This run uses the ASAP7 PDK with modified .lib files. The gates' delay, capacitance and power values were changed, so the results differ from those of the original ASAP7. The other PDK files (.lef, .gds, wire RC) are unchanged.

### src/rtl/line_buf_ctrl.sv
// rtl/line_buf_ctrl.sv - ping-pong line-buffer controller driving an external dual-port RAM
module line_buf_ctrl #(
    parameter int DATA_WIDTH    = 8,
    parameter int ADDRESS_WIDTH = 11,
    parameter int LINE_WIDTH    = 640
) (
    input  logic                     clk,
    input  logic                     rst,
    input  logic [DATA_WIDTH-1:0]    in_data,
    input  logic                     in_valid,
    output logic                     in_ready,
    output logic [DATA_WIDTH-1:0]    out_data,
    output logic                     out_valid,
    input  logic                     out_ready,
    output logic                     out_last,
    input  logic                     line_repeat,
    output logic [1:0]               bank_full,
    output logic [ADDRESS_WIDTH-1:0] ram_addrA,
    output logic [DATA_WIDTH-1:0]    ram_dataA,
    output logic                     ram_weA,
    output logic [ADDRESS_WIDTH-1:0] ram_addrB,
    output logic                     ram_weB,
    input  logic [DATA_WIDTH-1:0]    ram_qB
);
    localparam int CW = ADDRESS_WIDTH - 1;
    localparam logic [CW-1:0] LAST = CW'(LINE_WIDTH - 1);

    typedef enum logic {IDLE = 1'b0, READ = 1'b1} state_t;

    state_t                   state, state_nxt;
    logic                     rst_q;
    logic                     wr_bank, rd_bank;
    logic [CW-1:0]            wr_cnt, rd_cnt, rd_cnt_nxt;
    logic [1:0]               full_set, bank_full_nxt;
    logic [ADDRESS_WIDTH-1:0] addr_b_q;
    logic                     inflight, inflight_last;
    logic [DATA_WIDTH-1:0]    fifo_data [2];
    logic [1:0]               fifo_last;
    logic                     fifo_head;
    logic [1:0]               fifo_count;
    logic [2:0]               credit;
    logic                     in_beat, wr_done, issue, pop, rd_release, fifo_tail;

    assign in_ready  = !rst && !rst_q && !bank_full[wr_bank];
    assign in_beat   = in_valid && in_ready;
    assign wr_done   = in_beat && (wr_cnt == LAST);
    assign ram_weA   = in_beat;
    assign ram_addrA = {wr_bank, wr_cnt};
    assign ram_dataA = in_data;
    assign ram_weB   = 1'b0;

    assign out_valid = (fifo_count != 2'd0);
    assign out_data  = fifo_data[fifo_head];
    assign out_last  = out_valid && fifo_last[fifo_head];
    assign pop       = out_valid && out_ready;
    assign fifo_tail = fifo_head ^ fifo_count[0];

    // Credits cover FIFO occupancy plus the read still in the RAM pipeline.
    assign credit    = {1'b0, fifo_count} + {2'b00, inflight} - {2'b00, pop};
    assign ram_addrB = issue ? {rd_bank, rd_cnt} : addr_b_q;

    always_comb begin
        full_set = bank_full;
        if (wr_done)
            full_set[wr_bank] = 1'b1;
        state_nxt  = state;
        rd_cnt_nxt = rd_cnt;
        rd_release = 1'b0;
        issue      = 1'b0;
        case (state)
            IDLE: begin
                if (full_set[rd_bank]) begin
                    state_nxt  = READ;
                    rd_cnt_nxt = '0;
                end
            end
            READ: begin
                issue = (credit < 3'd2);
                if (issue) begin
                    if (rd_cnt == LAST) begin
                        rd_cnt_nxt = '0;
                        if (!line_repeat) begin
                            rd_release = 1'b1;
                            // Chain straight into the other bank to keep 1 pixel/cycle.
                            state_nxt  = full_set[!rd_bank] ? READ : IDLE;
                        end
                    end else begin
                        rd_cnt_nxt = rd_cnt + 1'b1;
                    end
                end
            end
            default: state_nxt = IDLE;
        endcase
        bank_full_nxt = full_set;
        if (rd_release)
            bank_full_nxt[rd_bank] = 1'b0;
    end

    always_ff @(posedge clk) begin
        if (rst) begin
            rst_q         <= 1'b1;
            state         <= IDLE;
            bank_full     <= 2'b00;
            wr_bank       <= 1'b0;
            rd_bank       <= 1'b0;
            wr_cnt        <= '0;
            rd_cnt        <= '0;
            addr_b_q      <= '0;
            inflight      <= 1'b0;
            inflight_last <= 1'b0;
            fifo_data[0]  <= '0;
            fifo_data[1]  <= '0;
            fifo_last     <= 2'b00;
            fifo_head     <= 1'b0;
            fifo_count    <= 2'd0;
        end else begin
            rst_q     <= 1'b0;
            state     <= state_nxt;
            bank_full <= bank_full_nxt;
            rd_cnt    <= rd_cnt_nxt;
            addr_b_q  <= ram_addrB;
            if (rd_release)
                rd_bank <= !rd_bank;
            if (in_beat) begin
                if (wr_done) begin
                    wr_cnt  <= '0;
                    wr_bank <= !wr_bank;
                end else begin
                    wr_cnt <= wr_cnt + 1'b1;
                end
            end
            inflight      <= issue;
            inflight_last <= issue && (rd_cnt == LAST);
            if (inflight) begin
                fifo_data[fifo_tail] <= ram_qB;
                fifo_last[fifo_tail] <= inflight_last;
            end
            fifo_head  <= fifo_head ^ pop;
            fifo_count <= fifo_count + {1'b0, inflight} - {1'b0, pop};
        end
    end
endmodule

### config.mk
export PLATFORM = asap7
export DESIGN_NAME = line_buf_ctrl
export DESIGN_NICKNAME = d
export VERILOG_FILES = /design/src/rtl/line_buf_ctrl.sv
export SDC_FILE = /design/constraint.sdc
export NUM_CORES = 1
export LEC_CHECK = 0
export BC_NLDM_LIB_FILES = /design/modified/asap7sc7p5t_AO_RVT_FF_nldm_211120.lib /design/modified/asap7sc7p5t_INVBUF_RVT_FF_nldm_220122.lib /design/modified/asap7sc7p5t_OA_RVT_FF_nldm_211120.lib /design/modified/asap7sc7p5t_SIMPLE_RVT_FF_nldm_211120.lib /design/modified/asap7sc7p5t_SEQ_RVT_FF_nldm_220123.lib
export BUFFER_PORTS_ARGS = -buffer_cell BUFx4_ASAP7_75t_R
export CAP_MARGIN = 10
export CORE_ASPECT_RATIO = 1.1
export CORE_MARGIN = 2
export CORE_UTILIZATION = 55
export CORNER = BC
export DETAILED_ROUTE_END_ITERATION = 10
export HOLD_SLACK_MARGIN = 8.0
export PLACE_DENSITY = 0.79
export SKIP_LAST_GASP = 1
export SYNTH_ARGS = -nofsm -noshare
export SYNTH_HDL_FRONTEND = slang
export SYNTH_SLANG_ARGS = --single-unit
### constraint.sdc
# times in ps, capacitances in fF
create_clock -name clk -period 440 [get_ports clk]
set_input_delay 44 -clock clk [delete_from_list [all_inputs] [get_ports clk]]
set_output_delay 44 -clock clk [all_outputs]
set_load 5 [all_outputs]
### asap7_excerpts/config.mk
# Some lines of asap7/config.mk
# A value set with ?= is a default, which the design's own settings replace.
export DONT_USE_CELLS          = *x1p*_ASAP7* *xp*_ASAP7*
export DONT_USE_CELLS          += SDF* ICG*
export PLACE_DENSITY ?= 0.60
export MIN_ROUTING_LAYER       ?= M2
export MIN_CLK_ROUTING_LAYER   ?= M4
export MAX_ROUTING_LAYER       ?= M7
### asap7_excerpts/tech.lef
# Some lines of asap7/lef/asap7_tech_1x_201209.lef
LAYER M1
  TYPE ROUTING ;
  DIRECTION VERTICAL ;
  PITCH 0.036 ;
  WIDTH 0.018 ;
END M1
LAYER M2
  TYPE ROUTING ;
  DIRECTION HORIZONTAL ;
  WIDTH 0.018 ;
  PITCH 0.045 0.036 ;
END M2
LAYER M3
  TYPE ROUTING ;
  DIRECTION VERTICAL ;
  PITCH 0.036 ;
  WIDTH 0.018 ;
END M3
LAYER M4
  TYPE ROUTING ;
  DIRECTION HORIZONTAL ;
  PITCH 0.048 ;
  WIDTH 0.024 ;
END M4
LAYER M5
  TYPE ROUTING ;
  DIRECTION VERTICAL ;
  PITCH 0.048 ;
  WIDTH 0.024 ;
END M5
LAYER M6
  TYPE ROUTING ;
  DIRECTION HORIZONTAL ;
  PITCH 0.064 ;
  WIDTH 0.032 ;
END M6
LAYER M7
  TYPE ROUTING ;
  DIRECTION VERTICAL ;
  PITCH 0.064 ;
  WIDTH 0.032 ;
  TYPE ROUTING ;
  DIRECTION VERTICAL ;
END M7
# Some lines of asap7/lef/asap7sc7p5t_28_R_1x_220121a.lef
SITE asap7sc7p5t
  CLASS CORE ;
  SIZE 0.054 BY 0.270 ;
END asap7sc7p5t
### asap7_excerpts/setRC.tcl
# Some lines of asap7/setRC.tcl
# kohm/um and fF/um, for estimates until the routed wires are extracted.
set_layer_rc -layer M2 -resistance 4.62311E-02 -capacitance 1.84542E-01
set_layer_rc -layer M3 -resistance 3.63251E-02 -capacitance 1.53955E-01
set_layer_rc -layer M4 -resistance 2.03083E-02 -capacitance 1.89434E-01
set_layer_rc -layer M5 -resistance 1.93005E-02 -capacitance 1.71593E-01
set_layer_rc -layer M6 -resistance 1.18619E-02 -capacitance 1.76146E-01
set_layer_rc -layer M7 -resistance 1.25311E-02 -capacitance 1.47030E-01
set_wire_rc -signal -resistance 3.23151E-02 -capacitance 1.73323E-01
set_wire_rc -clock -resistance 5.13971E-02 -capacitance 1.44549E-01
### asap7_excerpts/modified/cells.lib
/* modified .lib (not the original values) */
/* Excerpt of the modified library that the flow read. Cells: for some kinds of gate, the type with
   the most total area after synthesis of the first run. Some cells of the worst setup path after
   layout of the first run are included. Some of that path's arcs have their delay table, with only
   the index points near the path's slews and loads. Where several tables fit an arc's edges, the
   slowest sets its delay; tables that set no delay on this path are left out. Further tables are
   examples, with their first few index points only. Units and nominal conditions, the same in each
   file, are given once. Other cells, attributes and tables are omitted. */
/* /design/modified/asap7sc7p5t_AO_RVT_FF_nldm_211120.lib (modified) */
library (asap7sc7p5t_AO_RVT_FF_nldm_211120) {
  delay_model : table_lookup;
  capacitive_load_unit (1,ff);
  leakage_power_unit : "1pW";
  time_unit : "1ps";
  voltage_unit : "1V";
  nom_voltage : 0.77;
  lu_table_template (delay_template_7x7_x1) {
    variable_1 : input_net_transition;
    variable_2 : total_output_net_capacitance;
  }
  power_lut_template (power_template_7x7_x1) {
    variable_1 : input_transition_time;
    variable_2 : total_output_net_capacitance;
  }
  cell (AO32x1_ASAP7_75t_R) {
    area : 0.11664;
    leakage_power () {
      value : 149.941;
    }
    pin (Y) {
      direction : output;
      function : "(A1 * A2 * A3) + (B1 * B2)";
      max_capacitance : 46.08;
      internal_power () {
        related_pin : "B2";
        when : "(!A1 * !A2 * !A3 * B1)";
        rise_power (power_template_7x7_x1) {
          index_1 ("5, 10");
          index_2 ("0.72, 1.44, 2.88");
          values ( \
            "0.0975952, 0.101146, 0.105175", \
            "0.094818, 0.0981202, 0.102119" \
          );
        }
      }
    }
    pin (A1) {
      direction : input;
      capacitance : 0.567052;
      rise_capacitance : 0.562054;
      fall_capacitance : 0.567052;
    }
    pin (A2) {
      direction : input;
      capacitance : 0.479132;
      rise_capacitance : 0.479132;
      fall_capacitance : 0.475716;
    }
    pin (A3) {
      direction : input;
      capacitance : 0.527797;
      rise_capacitance : 0.527797;
      fall_capacitance : 0.524109;
    }
    pin (B1) {
      direction : input;
      capacitance : 0.495627;
      rise_capacitance : 0.494862;
      fall_capacitance : 0.495627;
    }
    pin (B2) {
      direction : input;
      capacitance : 0.451951;
      rise_capacitance : 0.451951;
      fall_capacitance : 0.446714;
    }
  }
  cell (AOI21x1_ASAP7_75t_R) {
    area : 0.11664;
    pin (Y) {
      direction : output;
      function : "(!A1 * !B) + (!A2 * !B)";
      max_capacitance : 23.04;
      timing () {
        related_pin : "B";
        timing_sense : negative_unate;
        timing_type : combinational;
        when : "(A1 * !A2)";
        cell_fall (delay_template_7x7_x1) {
          index_1 ("5, 10, 20");
          index_2 ("1.44, 2.88, 5.76, 11.52");
          values ( \
            "4.98146, 7.02837, 10.9008, 18.5237", \
            "6.17276, 8.20063, 12.1375, 19.773", \
            "7.82306, 10.3862, 14.5016, 22.1651" \
          );
        }
      }
    }
    pin (A1) {
      direction : input;
      capacitance : 1.26459;
      rise_capacitance : 1.24775;
      fall_capacitance : 1.26459;
    }
    pin (A2) {
      direction : input;
      capacitance : 1.11157;
      rise_capacitance : 1.11062;
      fall_capacitance : 1.11157;
    }
    pin (B) {
      direction : input;
      capacitance : 1.26645;
      rise_capacitance : 1.26645;
      fall_capacitance : 1.26391;
    }
  }
}
/* /design/modified/asap7sc7p5t_INVBUF_RVT_FF_nldm_220122.lib (modified) */
library (asap7sc7p5t_INVBUF_RVT_FF_nldm_211120) {
  lu_table_template (delay_template_7x7_x1) {
    variable_1 : input_net_transition;
    variable_2 : total_output_net_capacitance;
  }
  cell (BUFx2_ASAP7_75t_R) {
    area : 0.0729;
    leakage_power () {
      value : 247.889;
    }
    pin (Y) {
      direction : output;
      function : "A";
      max_capacitance : 92.16;
    }
    pin (A) {
      direction : input;
      capacitance : 0.750155;
      rise_capacitance : 0.750155;
      fall_capacitance : 0.749718;
    }
  }
  cell (BUFx4_ASAP7_75t_R) {
    area : 0.10206;
    pin (Y) {
      direction : output;
      function : "A";
      max_capacitance : 184.32;
      timing () {
        related_pin : "A";
        timing_sense : positive_unate;
        timing_type : combinational;
        cell_fall (delay_template_7x7_x1) {
          index_1 ("5, 10, 20");
          index_2 ("2.88, 5.76");
          values ( \
            "21.4104, 24.309", \
            "23.1118, 26.0634", \
            "27.0315, 29.9659" \
          );
        }
      }
    }
    pin (A) {
      direction : input;
      capacitance : 0.756556;
      rise_capacitance : 0.756556;
      fall_capacitance : 0.755936;
    }
  }
  cell (INVx1_ASAP7_75t_R) {
    area : 0.04374;
    leakage_power () {
      value : 92.9562;
    }
    pin (Y) {
      direction : output;
      function : "!A";
      max_capacitance : 46.08;
      timing () {
        related_pin : "A";
        timing_sense : negative_unate;
        timing_type : combinational;
        cell_rise (delay_template_7x7_x1) {
          index_1 ("5, 10");
          index_2 ("0.72, 1.44, 2.88");
          values ( \
            "5.19954, 7.1766, 11.048", \
            "6.6792, 8.86013, 12.7141" \
          );
        }
      }
    }
    pin (A) {
      direction : input;
      capacitance : 0.704227;
      rise_capacitance : 0.704188;
      fall_capacitance : 0.704227;
    }
  }
}
/* /design/modified/asap7sc7p5t_OA_RVT_FF_nldm_211120.lib (modified) */
library (asap7sc7p5t_OA_RVT_FF_nldm_211120) {
  lu_table_template (delay_template_7x7_x1) {
    variable_1 : input_net_transition;
    variable_2 : total_output_net_capacitance;
  }
  cell (OA21x2_ASAP7_75t_R) {
    area : 0.10206;
    leakage_power () {
      value : 237.97;
    }
    pin (Y) {
      direction : output;
      function : "(A1 * B) + (A2 * B)";
      max_capacitance : 92.16;
      timing () {
        related_pin : "A1";
        timing_sense : positive_unate;
        timing_type : combinational;
        cell_rise (delay_template_7x7_x1) {
          index_1 ("20, 40, 80");
          index_2 ("1.44, 2.88, 5.76");
          values ( \
            "26.5077, 29.844, 35.6007", \
            "31.977, 35.3969, 41.2221", \
            "39.2363, 42.7025, 48.4774" \
          );
        }
      }
    }
    pin (A1) {
      direction : input;
      capacitance : 0.742028;
      rise_capacitance : 0.732144;
      fall_capacitance : 0.742028;
    }
    pin (A2) {
      direction : input;
      capacitance : 0.778188;
      rise_capacitance : 0.778188;
      fall_capacitance : 0.778105;
    }
    pin (B) {
      direction : input;
      capacitance : 0.763585;
      rise_capacitance : 0.763585;
      fall_capacitance : 0.755102;
    }
  }
}
/* /design/modified/asap7sc7p5t_SIMPLE_RVT_FF_nldm_211120.lib (modified) */
library (asap7sc7p5t_SIMPLE_RVT_FF_nldm_250407) {
  lu_table_template (delay_template_7x7) {
    variable_1 : input_net_transition;
    variable_2 : total_output_net_capacitance;
  }
  power_lut_template (power_template_7x7) {
    variable_1 : input_transition_time;
    variable_2 : total_output_net_capacitance;
  }
  cell (AND2x2_ASAP7_75t_R) {
    area : 0.08748;
    cell_leakage_power : 124.29;
    leakage_power () {
      value : 124.29;
    }
    pin (Y) {
      direction : output;
      function : "(A * B)";
      max_capacitance : 92.16;
      timing () {
        related_pin : "A";
        timing_sense : positive_unate;
        timing_type : combinational;
        cell_rise (delay_template_7x7) {
          index_1 ("5, 10, 20");
          index_2 ("1.44, 2.88");
          values ( \
            "13.9268, 16.3115", \
            "14.8564, 17.2388", \
            "16.5154, 18.9104" \
          );
        }
      }
      internal_power () {
        related_pin : "B";
        rise_power (power_template_7x7) {
          index_1 ("5, 10, 20");
          index_2 ("1.44, 2.88, 5.76");
          values ( \
            "0.386908, 0.399828, 0.412264", \
            "0.381057, 0.392351, 0.406045", \
            "0.373695, 0.38068, 0.395348" \
          );
        }
      }
    }
    pin (A) {
      direction : input;
      capacitance : 0.599459;
      rise_capacitance : 0.599459;
      fall_capacitance : 0.58749;
    }
    pin (B) {
      direction : input;
      capacitance : 0.611632;
      rise_capacitance : 0.610707;
      fall_capacitance : 0.611632;
    }
  }
  cell (NAND2x1_ASAP7_75t_R) {
    area : 0.08748;
    cell_leakage_power : 100.041;
    leakage_power () {
      value : 100.041;
    }
    pin (Y) {
      direction : output;
      function : "(!A) + (!B)";
      max_capacitance : 46.08;
      timing () {
        related_pin : "A";
        timing_sense : negative_unate;
        timing_type : combinational;
        cell_rise (delay_template_7x7) {
          index_1 ("5, 10");
          index_2 ("0.72, 1.44");
          values ( \
            "7.057, 8.87905", \
            "8.54852, 10.3815" \
          );
        }
      }
    }
    pin (A) {
      direction : input;
      capacitance : 1.34872;
      rise_capacitance : 1.34872;
      fall_capacitance : 1.30664;
    }
    pin (B) {
      direction : input;
      capacitance : 1.35069;
      rise_capacitance : 1.34868;
      fall_capacitance : 1.35069;
    }
  }
  cell (NOR2x1_ASAP7_75t_R) {
    area : 0.08748;
    cell_leakage_power : 96.3331;
    leakage_power () {
      value : 96.3331;
    }
    pin (Y) {
      direction : output;
      function : "(!A * !B)";
      max_capacitance : 46.08;
      timing () {
        related_pin : "A";
        timing_sense : negative_unate;
        timing_type : combinational;
        cell_rise (delay_template_7x7) {
          index_1 ("5, 10");
          index_2 ("0.72, 1.44");
          values ( \
            "5.56019, 7.10824", \
            "6.55892, 8.15638" \
          );
        }
      }
    }
    pin (A) {
      direction : input;
      capacitance : 1.39448;
      rise_capacitance : 1.34752;
      fall_capacitance : 1.39448;
    }
    pin (B) {
      direction : input;
      capacitance : 1.41336;
      rise_capacitance : 1.41336;
      fall_capacitance : 1.41085;
    }
  }
  cell (OR2x2_ASAP7_75t_R) {
    area : 0.08748;
    pin (Y) {
      direction : output;
      function : "(A) + (B)";
      max_capacitance : 92.16;
      timing () {
        related_pin : "B";
        timing_sense : positive_unate;
        timing_type : combinational;
        cell_fall (delay_template_7x7) {
          index_1 ("10, 20, 40");
          index_2 ("23.04, 46.08");
          values ( \
            "34.2971, 54.719", \
            "36.6026, 57.0199", \
            "40.3277, 60.7331" \
          );
        }
      }
    }
    pin (A) {
      direction : input;
      capacitance : 0.740614;
      rise_capacitance : 0.724349;
      fall_capacitance : 0.740614;
    }
    pin (B) {
      direction : input;
      capacitance : 0.737934;
      rise_capacitance : 0.737934;
      fall_capacitance : 0.737198;
    }
  }
  cell (OR4x1_ASAP7_75t_R) {
    area : 0.10206;
    cell_leakage_power : 122.239;
    leakage_power () {
      value : 122.239;
    }
    pin (Y) {
      direction : output;
      function : "(A) + (B) + (C) + (D)";
      max_capacitance : 46.08;
    }
    pin (A) {
      direction : input;
      capacitance : 0.84744;
      rise_capacitance : 0.84744;
      fall_capacitance : 0.84544;
    }
    pin (B) {
      direction : input;
      capacitance : 0.791602;
      rise_capacitance : 0.776766;
      fall_capacitance : 0.791602;
    }
    pin (C) {
      direction : input;
      capacitance : 0.789911;
      rise_capacitance : 0.773569;
      fall_capacitance : 0.789911;
    }
    pin (D) {
      direction : input;
      capacitance : 0.813271;
      rise_capacitance : 0.795504;
      fall_capacitance : 0.813271;
    }
  }
  cell (TIELOx1_ASAP7_75t_R) {
    area : 0.04374;
    cell_leakage_power : 2.20918;
    leakage_power () {
      value : 2.20918;
    }
    pin (L) {
      direction : output;
      function : "0";
    }
  }
  cell (XNOR2x2_ASAP7_75t_R) {
    area : 0.16038;
    cell_leakage_power : 338.059;
    leakage_power () {
      value : 338.059;
    }
    pin (Y) {
      direction : output;
      function : "(A * B) + (!A * !B)";
      max_capacitance : 92.16;
      timing () {
        related_pin : "A";
        timing_sense : non_unate;
        timing_type : combinational;
        cell_rise (delay_template_7x7) {
          index_1 ("5, 10, 20");
          index_2 ("1.44, 2.88, 5.76");
          values ( \
            "19.0765, 21.1625, 24.9076", \
            "20.1394, 22.2304, 25.9718", \
            "21.9999, 24.0882, 27.8392" \
          );
        }
      }
    }
    pin (A) {
      direction : input;
      capacitance : 1.52596;
      rise_capacitance : 1.51692;
      fall_capacitance : 1.52596;
    }
    pin (B) {
      direction : input;
      capacitance : 1.43022;
      rise_capacitance : 1.43022;
      fall_capacitance : 1.29469;
    }
  }
}
/* /design/modified/asap7sc7p5t_SEQ_RVT_FF_nldm_220123.lib (modified) */
library (asap7sc7p5t_SEQ_RVT_FF_nldm_220123) {
  lu_table_template (delay_template_7x7) {
    variable_1 : input_net_transition;
    variable_2 : total_output_net_capacitance;
  }
  power_lut_template (passive_power_template_7x1) {
    variable_1 : input_transition_time;
  }
  cell (DFFHQNx1_ASAP7_75t_R) {
    area : 0.2916;
    leakage_power () {
      value : 305.917;
    }
    pin (QN) {
      direction : output;
      function : "IQN";
      max_capacitance : 46.08;
      timing () {
        related_pin : "CLK";
        timing_sense : non_unate;
        timing_type : rising_edge;
        cell_rise (delay_template_7x7) {
          index_1 ("10, 20, 40");
          index_2 ("5.76, 11.52, 23.04");
          values ( \
            "62.2549, 80.9414, 116.503", \
            "65.2729, 83.9426, 119.516", \
            "69.6123, 88.2818, 123.86" \
          );
        }
      }
    }
    pin (CLK) {
      direction : input;
      capacitance : 0.53767;
      rise_capacitance : 0.532972;
      fall_capacitance : 0.53767;
      internal_power () {
        when : "(!D * !QN)";
        fall_power (passive_power_template_7x1) {
          index_1 ("5, 10, 20");
          values ( \
            "0.686142, 0.680603, 0.675674" \
          );
        }
      }
    }
    pin (D) {
      direction : input;
      capacitance : 0.639991;
      rise_capacitance : 0.639991;
      fall_capacitance : 0.637834;
    }
    ff (IQN,IQNN) {
      clocked_on : "CLK";
      next_state : "!D";
    }
  }
}
# results with the modified .lib
### Cells and area after synthesis of the first run, for the excerpt's cell types

Cells by type:

| cell type | count | area of all instances (sq um) |
|---|---|---|
| DFFHQNx1 | 60 | 17.496 |
| AND2x2 | 31 | 2.712 |
| AO32x1 | 18 | 2.100 |
| INVx1 | 48 | 2.100 |
| NAND2x1 | 22 | 1.925 |
| OA21x2 | 18 | 1.837 |
| AOI21x1 | 15 | 1.750 |
| BUFx2 | 21 | 1.531 |
| OR4x1 | 11 | 1.123 |
| NOR2x1 | 11 | 0.962 |
| XNOR2x2 | 4 | 0.642 |
| OR2x2 | 4 | 0.350 |
| TIELOx1 | 1 | 0.044 |
| other types (22) | 70 | 7.654 |
| all cells | 334 | 42.224 |

### Cell delays on the worst setup path of the routed design of the first run

Extracted parasitics: loads include the wires, and delays are computed at the effective capacitance, not at the whole load.

| start of the path | value |
|---|---|
| kind | reg2out |
| clock arrival at the launching flip-flop | 56.2 ps |

Arcs:

| cell type | arc | edge in and out | input wire delay (ps) | slew at the input (ps) | load capacitance (fF) | cell delay (ps) |
|---|---|---|---|---|---|---|
| DFFHQNx1 | CLK->QN | rise->rise | 0.0 | 28.9 | 6.83 | 70.4 |
| OA21x2 | A1->Y | rise->rise | 0.8 | 57.9 | 1.42 | 35.2 |
| AOI21x1 | B->Y | rise->fall | 0.1 | 12.8 | 3.06 | 8.9 |
| OR2x2 | B->Y | fall->fall | 0.4 | 23.4 | 25.87 | 35.7 |
| OA21x2 | A2->Y | fall->fall | 6.2 | 60.7 | 1.64 | 39.3 |
| BUFx4 | A->Y | fall->fall | 0.3 | 13.5 | 5.31 | 26.7 |

| end of the path | value |
|---|---|
| data arrival time | 280.6 ps |
| required time | 396.0 ps |
| setup slack | 115.4 ps |

# results with the modified .lib
==> metrics, run 1 <==
Crit Path Category=flip-flop to output pin; sequential area share after synthesis=just over 40%; final setup TNS=0 ps; vias per cell=between 6 and 7; Rel. slew slack=between 30% and 40%; Worst R2R Setup Slack=roughly 190 ps; Clock Tree Buf Depth=2; Max Cap Viol=0; Resized Gates After CTS=0; Worst Tran Pin Value=194 ps; Hold Fails Final Rpt=0; share of cells above drive strength 1=about two fifths; RSZ-0062 raised after global routing=no; CP required=about 400 ps; Clock Latency Late Sink=roughly 57 ps; GRT Total Usage=about 5.6%; H-tree Lvls=3; # IOs=66; Synth Warn #=1; status=finished clean; commonest cells after routing, fill and taps aside=DFFHQNx1, INVx1, BUFx4; total CTS buffers=9; clock root cell=BUFx2; synthesis-stage register bit count=60; Tcrit/Tclk final=roughly 74%; Initial Util=a little under three fifths; Antenna Violating Nets Remaining=0; final-stage net count=399; CTS Hold Buffers Added=10; fin. max-slew vios=0; DIE WIDTH=approximately 12 um; wire per inst=about 1.6 um; Util after Layout=about two thirds; FFs w/ async S/R, synth=0%; DR pass1 iterations=4; Post-Route Skew=slightly above 5 ps; # port buffers=48; minimum clock period after layout=about 320 ps; FMAX=between 3000 and 4000 MHz; Post-Route WL=between 700 and 800 um; largest net degree at the start of global routing=37; Fillers=402; # setup viols final=0; Tightest Hold Check Type=primary input to flip-flop; vias in the first global route=2693; drc violations=0; Clk pin slew, worst setup/hold paths=approximately 29 ps; Worst setup SP type=flip-flop; CTS tree=done; first-pass GRT wire length=1.21 mm; Post-Syn Area=42.2 um^2; Post-Syn Instances=~330; Avg Cell Area, Syn=0.126 um^2; Die Span Y=approximately 13 um; fin area=49.0 um^2; CTS sink cnt=60; commonest non-fill, non-tap cell in the layout=DFFHQNx1; Die Area=roughly 160 um^2; top cell type's share of synthesized area=around two fifths; FP Rows=33; post-CTS setup buffers=0; Placement Cell Area=approximately 47 um^2; ant diodes=0; Peak VDD IR=approximately 0.0017 V; via count=2900; Yosys top cell by area=DFFHQNx1; gr ovfl total=0; Pleak=66.8 nW; CP max FO=22; Final HPWL DP=538 um; gpl congestion=0.530; Pwr Total=roughly 0.34 mW; synth top area cells=DFFHQNx1, AND2x2, AO32x1, INVx1, NAND2x1; most common flop cell mapped by yosys=DFFHQNx1; area growth from synthesis to final layout=16.1%; Mapped Nets=around 360; CORE AREA=73.6 um^2; Worst Path Arrival=about 280 ps; endpoint type of the worst setup path=output pin; drt initial violations=just over 90; post-synthesis cell type count=35; Pwr per Cell Area=about 6900 mW/mm^2
-- area by class of cell --
type | instances | area [um^2] | share of cell area (%)
Multi-Input combinational cell | 200 | 20.5 | 41.9
Sequential cell | 60 | 17.5 | 35.7
Tap cell | 66 | 1.92 | 3.93
Timing Repair Buffer | 58 | 5.63 | 11.5
Clock inverter | 7 | 0.627 | 1.28
Tie cell | 1 | 0.0437 | 0.0893
Clock buffer | 9 | 0.656 | 1.34
Inverter | 48 | 2.10 | 4.28
-- kinds of logic (layout without fill, tap and decap cells) --
family | after synthesis | in the layout | share of synthesized area, %
AND/OR/NAND/NOR | 115 | 115 | 25.1
flip-flops | 60 | 60 | 41.4
buffers and inverters | 73 | 122 | 9.84
other | 1 | 1 | 0.104
AO/OA/AOI/OAI | 79 | 79 | 21.2
XOR/XNOR | 6 | 6 | 2.28
-- worst max-delay path, stage by stage, from the launching register on --
cell and delay (ps):
DFFHQNx1 70, OA21x2 35, AOI21x1 9, OR2x2 36, OA21x2 39, BUFx4 27
-- worst paths after layout --
path / start / end / cells past startpoint
max: inflight / ram_addrB[0] / 5
min: in_valid / wr_cnt[0] / 3
max reg2reg: fifo_head / fifo_data[0][7] / 3
min reg2reg: inflight_last / fifo_last[0] / 2
-- per-stage QoR --
step	hold WS, ps	cells	worst slack (ps)
3_5_place_dp	44.5	423	169
5_1_grt	8.57	449	106
6_report	11.4	449	115
2_1_floorplan	33.2	334	208
4_1_cts	11.1	449	117
3_3_place_gp	44.2	423	171
-- sequential cells by signal, indices dropped and copies added, names as in the netlist, 2 cells and up --
name and count:
fifo_data 16, fifo_count 2, addr_b_q 11, fifo_last 2
bank_full 2, wr_cnt 10, rd_cnt 10
-- synthesized netlist by cell type (3+ instances only) --
master    number
AND2x2        31
BUFx2         21
AO21x1        10
DFFHQNx1      60
XNOR2x2        4
INVx1         48
OA21x2        18
OA211x2        5
OR2x2          4
AND3x1        15
OR4x2          3
OR3x1         10
AO32x1        18
AOI21x1       15
OAI21x1        7
NAND2x1       22
OR4x1         11
NOR2x1        11
-- routing by layer --
metal | vias up | GRT usage, % | routed length (um)
M7 | - | 0 | 0
M6 | 0 | 0 | 0
M5 | 0 | 1.89 | 24
M4 | 54 | 3.33 | 81
M3 | 131 | 10.5 | 346
M2 | 1503 | 11.8 | 285
M1 | 1212 | - | -
-- power breakdown --
part / switching [mW] / total [mW] / leakage (nW) / internal, mW
Combinational: 0.00898 / 0.0162 / 44.3 / 0.00714
Clock: 0.0926 / 0.130 / 2.46 / 0.0375
Sequential: 0.000267 / 0.192 / 20.1 / 0.192
Total: 0.102 / 0.339 / 66.8 / 0.237
(Power assumes the default switching activity.)
==> inputs of run 2 (changes only) <==
--- a/config.mk
+++ b/config.mk
@@ -5,16 +5,17 @@
 export SDC_FILE = /design/constraint.sdc
 export NUM_CORES = 1
 export LEC_CHECK = 0
+export ABC_AREA = 1
 export BC_NLDM_LIB_FILES = /design/modified/asap7sc7p5t_AO_RVT_FF_nldm_211120.lib /design/modified/asap7sc7p5t_INVBUF_RVT_FF_nldm_220122.lib /design/modified/asap7sc7p5t_OA_RVT_FF_nldm_211120.lib /design/modified/asap7sc7p5t_SIMPLE_RVT_FF_nldm_211120.lib /design/modified/asap7sc7p5t_SEQ_RVT_FF_nldm_220123.lib
 export BUFFER_PORTS_ARGS = -buffer_cell BUFx4_ASAP7_75t_R
 export CAP_MARGIN = 10
 export CORE_ASPECT_RATIO = 1.1
 export CORE_MARGIN = 2
-export CORE_UTILIZATION = 55
+export CORE_UTILIZATION = 51
 export CORNER = BC
 export DETAILED_ROUTE_END_ITERATION = 10
 export HOLD_SLACK_MARGIN = 8.0
-export PLACE_DENSITY = 0.79
+export PLACE_DENSITY = 0.76
 export SKIP_LAST_GASP = 1
 export SYNTH_ARGS = -nofsm -noshare
 export SYNTH_HDL_FRONTEND = slang
==> constraint.sdc (replaced) <==
# times in ps, capacitances in fF
create_clock -name clk -period 270 [get_ports clk]
set_input_delay 27 -clock clk [delete_from_list [all_inputs] [get_ports clk]]
set_output_delay 27 -clock clk [all_outputs]
set_load 5 [all_outputs]
# results with the modified .lib
==> metrics, run 2 <==
Final HPWL DP=592 um (was 538 um); Die Span Y=13.8 um (was 13.2 um); minimum clock period after layout=277 ps; endpoint type of the worst setup path=output pin (unchanged); wire per inst=1.60 um (was 1.64 um); Pleak=79.8 nW (was 66.8 nW); leading cell type by number of instances after synthesis=DFFHQNx1 (unchanged); # IOs=66 (unchanged); area growth from synthesis to final layout=23.6% (was 16.1%); CP required=243 ps (was 396 ps); Post-Route Skew=5.48 ps (was 5.15 ps); synth top area cells=DFFHQNx1, AO21x1, NOR2x1, AOI21x1, NAND2x1 (was DFFHQNx1, AND2x2, AO32x1, INVx1, NAND2x1); simple-gate share of the synthesized area=26.8% (was 25.1%); Post-Syn Area=44.5 um^2 (was 42.2 um^2); Avg Cell Area, Syn=0.120 um^2 (was 0.126 um^2); Max Cap Viol=0 (unchanged); status=finished with violations (was finished clean); worst hold start=rst (was in_valid); Hold Path End=wr_cnt[0] (unchanged); FFs w/ async S/R, synth=0% (unchanged); most common flop cell mapped by yosys=DFFHQNx1 (unchanged); drc violations=0 (unchanged); commonest cells after routing, fill and taps aside=INVx1, DFFHQNx1, NOR2x1 (was DFFHQNx1, INVx1, BUFx4); Antenna Violating Nets Remaining=0 (unchanged); share of cells above drive strength 1=34.1% (was 38.4%); clock root cell=BUFx2 (unchanged); fin area=54.9 um^2 (was 49.0 um^2); DIE WIDTH=12.9 um (was 12.4 um); post-synthesis cell type count=29 (was 35); DP Worst Slack=17.9 ps (was 169 ps); Top reg by flops=fifo_data (unchanged); CTS tree=done (unchanged); post-route insts no fill=522 (was 449); Worst Tran Pin Value=105 ps (was 194 ps); Yosys top cell by area=DFFHQNx1 (unchanged); Initial Util=53.4% (was 57.4%); # port buffers=48 (unchanged); gr ovfl total=0 (unchanged); vias per cell=6.05 (was 6.46); Mapped Nets=390 (was 355); CP max FO=5 (was 22); ant diodes=0 (unchanged); Worst setup SP type=flip-flop (unchanged); gpl congestion=0.548 (was 0.530); DR pass1 iterations=4 (unchanged); first-pass GRT wire length=1.34 mm (was 1.21 mm); Reg2Reg Depth=10 (was 3); commonest cells in the netlist=DFFHQNx1, INVx1, AO21x1, NOR2x1, NAND2x1 (was DFFHQNx1, INVx1, AND2x2); Placement Cell Area=50.1 um^2 (was 47.0 um^2); Pwr per Cell Area=10500 mW/mm^2 (was 6910 mW/mm^2); Synth Warn #=1 (unchanged); synthesis-stage register bit count=60 (unchanged); Rel. slew slack=67.2% (was 39.4%); GRT Total Usage=5.70% (was 5.60%); RSZ-0062 raised after global routing=yes (was no); Worst R2R Setup Slack=19 ps (was 194 ps); Tightest Hold Check Type=primary input to flip-flop (unchanged); fin worst setup slack=-6.54 ps (was 115 ps); adder-cell share of the synthesized area=0% (unchanged); Post-Route WL=835 um (was 738 um); drt initial violations=75 (was 93); xor/xnor cell area share of the yosys netlist=1.08% (was 2.28%); via count=3160 (was 2900); FMAX=around 3600 MHz; Die Area=178 um^2 (was 163 um^2); number of cells on the worst hold path=4 (was 3); vias in the first global route=2973 (was 2693); Peak VDD IR=0.00290 V (was 0.00166 V); H-tree Lvls=3 (unchanged); Crit Path Category=flip-flop to output pin (unchanged); Clock Latency Late Sink=57 ps (about the same); Worst Path Arrival=250 ps (was 281 ps); dpl cells=470 (was 423); max FFs per register=16 (unchanged); main combinational cell family by area after synthesis=simple AND/OR/NAND/NOR gates (unchanged); Hold Fails Final Rpt=0 (unchanged); Post-Syn Instances=369 (was 334); CORE AREA=83.2 um^2 (was 73.6 um^2); R2R Path Start=wr_bank (was fifo_head); Clock Tree Buf Depth=2 (unchanged); Tcrit/Tclk final=102%; largest net degree at the start of global routing=28 (was 37); total CTS buffers=9 (unchanged); Critical R2R Capture=rd_cnt[7] (was fifo_data[0][7]); largest registers=fifo_data: 16 flops, addr_b_q: 11 flops (unchanged); # setup viols final=8 (was 0); CTS sink cnt=60 (unchanged); Register Area=17.5 um^2 (about the same); area occupied by multi-input gates=22.5 um^2 (was 20.5 um^2); fin. max-slew vios=0 (unchanged); top cell type's share of synthesized area=39.4% (was 41.4%); post-synthesis compound-gate area fraction=22.3% (was 21.2%); FP Rows=35 (was 33); Clk pin slew, worst setup/hold paths=29 ps (about the same); sequential area share after synthesis=39.4% (was 41.4%); failing checks=negative setup slack; Fillers=445 (was 402); Util after Layout=66.0% (was 66.6%); final hold slack=11.4 ps (about the same); final-stage net count=468 (was 399)
[run 2: stage by stage]
step,TNS [ps],power [mW]
after global routing,-135,0.591
after floorplan,0,0.349
final,-13.5,0.575
after CTS,-26.4,0.575
after detailed placement,0,0.352
after global placement,0,0.352
[run 2: power by group]
part | leakage (nW) | switching [mW] | internal, mW
Sequential | 20.3 | 0.000675 | 0.313
Combinational | 56.9 | 0.0181 | 0.0158
Clock | 2.70 | 0.145 | 0.0829
Total | 79.8 | 0.163 | 0.412
[run 2: metal layers]
metal | track usage [%] | wire [um] | vias to the layer above
M1 | - | - | 1326
M5 | 2.06 | 36 | 4
M7 | 0 | 0 | -
M4 | 2.20 | 66 | 56
M6 | 0.0349 | 0 | 0
M3 | 11.8 | 420 | 136
M2 | 11.6 | 311 | 1638
[run 2: repair_timing]
item	CTS	global route
endpoints found under the setup margin	12	12
cloned	2	1
hold endpoints to repair	34	8
gates resized for setup	31	7
setup buffers	7	2
pin swaps	4	3
hold buffers	20	5
[run 2: worst max-delay path by stage]
| stage | startpoint | to | slack [ps] |
|---|---|---|---|
| 2_1_floorplan | fifo_count[0] | addr_b_q[10] | 24 |
| 3_3_place_gp | fifo_count[0] | rd_cnt[9] | 23 |
| 3_5_place_dp | fifo_count[0] | rd_cnt[9] | 18 |
| 4_1_cts | fifo_count[0] | ram_addrB[0] | -7 |
| 5_1_grt | fifo_count[0] | ram_addrB[0] | -18 |
| 6_report | fifo_count[0] | ram_addrB[0] | -7 |
[run 2: critical path, cell delays in order, from the launching register on]
cell and delay [ps]:
DFFHQNx1 51, INVx1 14, OR3x1 20, AOI21x1 10
NOR2x1 14, NAND2x2 24, BUFx6f 23, NOR2x2 7
AOI21x1 11, BUFx6f 17
[run 2: logic make-up (layout without fill, tap and decap cells)]
| group | after synthesis | count (layout) |
|---|---|---|
| AO/OA/AOI/OAI | 92 | 92 |
| XOR/XNOR | 3 | 3 |
| buffers and inverters | 84 | 167 |
| flip-flops | 60 | 60 |
| other | 1 | 1 |
| AND/OR/NAND/NOR | 129 | 129 |
[run 2: final cells by class]
| cell class | count | share of cell area [%] |
|---|---|---|
| sequential | 60 | 31.9 |
| clock inverter | 5 | 0.743 |
| tie | 1 | 0.0796 |
| multi-input combinational | 224 | 40.9 |
| tap | 70 | 3.72 |
| timing repair buffer | 86 | 15.3 |
| timing repair inverter | 3 | 0.398 |
| inverter | 62 | 5.25 |
| clock buffer | 11 | 1.73 |
==> inputs of run 3 (changes only) <==
--- a/config.mk
+++ b/config.mk
@@ -15,7 +15,7 @@
 export CORNER = BC
 export DETAILED_ROUTE_END_ITERATION = 10
 export HOLD_SLACK_MARGIN = 8.0
-export PLACE_DENSITY = 0.76
+export PLACE_DENSITY_LB_ADDON = 0.3
 export SKIP_LAST_GASP = 1
 export SYNTH_ARGS = -nofsm -noshare
 export SYNTH_HDL_FRONTEND = slang
# results with the modified .lib
==> metrics, run 3 (synthesized netlist as in run 2, its figures left out) <==
status=finished with violations (unchanged); failing checks=negative setup slack (unchanged); Fillers=465 (was 445); Pleak=80.6 nW (was 79.8 nW); Die Span Y=13.8 um (unchanged); share of cells above drive strength 1=33.2% (was 34.1%); M4 wire length=59 um (was 66 um); commonest non-fill, non-tap cell in the layout=DFFHQNx1; max FFs per register=16 (unchanged); first-pass GRT wire length=1.38 mm (was 1.34 mm); DR pass1 iterations=3 (was 4); Worst setup SP type=flip-flop (unchanged); DR WL M3=411 um (was 420 um); largest net degree at the start of global routing=28 (unchanged); CTS tree=done (unchanged); wire per inst=1.59 um (was 1.60 um); gpl congestion=0.540 (was 0.548); Worst R2R Setup Slack=10 ps (was 19 ps); logic gate share of total power=5.7% (was 5.9%); Clock Latency Late Sink=55 ps (was 57 ps); CORE AREA=83.2 um^2 (unchanged); Slowest-stage cell, CP=DFFHQNx1 (unchanged); Tcrit/Tclk final=102% (about the same); fin worst setup slack=-6.69 ps (was -6.54 ps); Peak VDD IR=0.00342 V (was 0.00290 V); Crit Path Category=flip-flop to output pin (unchanged); largest registers=fifo_data: 16 flops, addr_b_q: 11 flops (unchanged); CP required=243 ps (about the same); gr ovfl total=0 (unchanged); Clock Tree Buf Depth=2 (unchanged); CP max stage delay=51 ps (about the same); total CTS buffers=9 (unchanged); CTS sink cnt=60 (unchanged); RSZ-0062 raised after global routing=yes (unchanged); # IOs=66 (unchanged); drc violations=0 (unchanged); cell-internal power=0.398 mW (was 0.412 mW); # port buffers=48 (unchanged); ant diodes=0 (unchanged); drt initial violations=55 (was 75); CP max FO=8 (was 5); Hold Fails Final Rpt=0 (unchanged); # setup viols final=9 (was 8); GRT Total Usage=5.83% (was 5.70%); clock root cell=BUFx2 (unchanged); Rel. slew slack=65.3% (was 67.2%); Tightest Hold Check Type=primary input to flip-flop (unchanged); Max Cap Viol=0 (unchanged); final hold slack=11.0 ps (was 11.4 ps); vias in the first global route=2992 (was 2973); Pwr Total=0.559 mW (was 0.575 mW); Top reg by flops=fifo_data (unchanged); via count=3145 (was 3160); Worst Tran Pin Value=111 ps (was 105 ps); FMAX=3610 MHz (was 3620 MHz); Final HPWL DP=609 um (was 592 um); Clk pin slew, worst setup/hold paths=30 ps (was 29 ps); Sequential Power Share=56.1% (was 54.6%); Util after Layout=65.8% (was 66.0%); area growth from synthesis to final layout=23.1% (was 23.6%); vias per cell=6.06 (was 6.05); Post-Route WL=827 um (was 835 um); H-tree Lvls=3 (unchanged); commonest cells after routing, fill and taps aside=DFFHQNx1, INVx1, NOR2x1 (was INVx1, DFFHQNx1, NOR2x1); post-route insts no fill=519 (was 522); FP Rows=35 (unchanged); CP cell instances=INVx1 -> OR3x1 -> AOI21x1 -> NOR2x1 -> NAND2x1 -> INVx4 -> BUFx6f -> NOR2x1 -> AO21x1 -> BUFx6f (was INVx1 -> OR3x1 -> AOI21x1 -> NOR2x1 -> NAND2x2 -> BUFx6f -> NOR2x2 -> AOI21x1 -> BUFx6f); Sw Share=28.9% (was 28.4%); switching pwr=0.161 mW (was 0.163 mW); fin. max-slew vios=0 (unchanged); Worst Path Arrival=250 ps (about the same); clock share of power=38.2% (was 39.5%); final-stage net count=465 (was 468); dpl cells=473 (was 470); Initial Util=53.4% (unchanged); minimum clock period after layout=277 ps (about the same); Post-Route Skew=4.28 ps (was 5.48 ps); endpoint type of the worst setup path=output pin (unchanged); Pwr per Cell Area=10200 mW/mm^2 (was 10500 mW/mm^2); Die Area=178 um^2 (unchanged); Antenna Violating Nets Remaining=0 (unchanged); length of routed wiring on M2=324 um (was 311 um); DIE WIDTH=12.9 um (unchanged)
-- run 3: changes by cell type in the layout (fill, tap and decap cells not counted), moves of 2 or more --
cell | previous run | this run
INVx5 | 4 | 2
BUFx6f | 14 | 16
BUFx3 | 11 | 13
BUFx2 | 34 | 30
-- run 3: power groups by stage --
stage	clock network, mW	registers [mW]	logic, mW
2_1_floorplan	0	0.326	0.0229
3_3_place_gp	0	0.326	0.0252
3_5_place_dp	0	0.326	0.0254
4_1_cts	0.215	0.314	0.0322
5_1_grt	0.226	0.314	0.0336
6_report	0.213	0.314	0.0321
-- run 3: layer usage --
metal,vias up,GRT usage (%),part of all wire [%]
M3,139,12.2,50
M1,1320,-,-
M7,-,0,0
M4,57,1.91,7.1
M5,0,2.01,3.6
M6,0,0,0
M2,1629,12.1,39
-- run 3: repair_timing --
action / 4_1_cts / 5_1_grt
hold endpoints to repair: 34 / 0
endpoints found under the setup margin: 12 / 11
hold buffers: 20 / 0
cloned: 1 / 0
setup buffers: 6 / 4
gates resized for setup: 23 / 9
pin swaps: 3 / 4
-- run 3: critical path: cells and delay by family (launching register included) --
kind                   cells  cell delay, ps
buffers and inverters      4              62
AOI/OAI and AO/OA          2              23
DFF                        1              51
and+or+nand+nor            4              55
-- run 3: area by class of cell --
class                           count  area, um^2  area share [%]
Clock buffer                       10       0.802            1.47
Clock inverter                      6       0.467           0.853
Inverter                           62        2.86            5.22
Multi-Input combinational cell    224        22.4            40.9
Sequential cell                    60        17.5            32.0
Tap cell                           70        2.04            3.73
Tie cell                            1      0.0437          0.0800
Timing Repair Buffer               86        8.63            15.8
-- run 3: through the flow --
stage	worst slack (ps)	cell area (um^2)	TNS, ps
2_1_floorplan	24.1	44.5	0
3_3_place_gp	26.2	50.2	0
3_5_place_dp	23.3	50.4	0
4_1_cts	-12.4	54.1	-93.9
5_1_grt	-16.6	54.7	-142
6_report	-6.69	54.7	-41.5
-- run 3: final timing paths --
| kind | from | endpoint | cells after the start |
|---|---|---|---|
| worst min-delay path | ram_qB[7] | fifo_data[0][7] | 4 |
| worst min register to register | wr_cnt[1] | wr_cnt[1] | 1 |
| worst max-delay path | fifo_count[0] | ram_addrB[10] | 10 |
| worst max register to register | wr_bank | rd_cnt[9] | 10 |
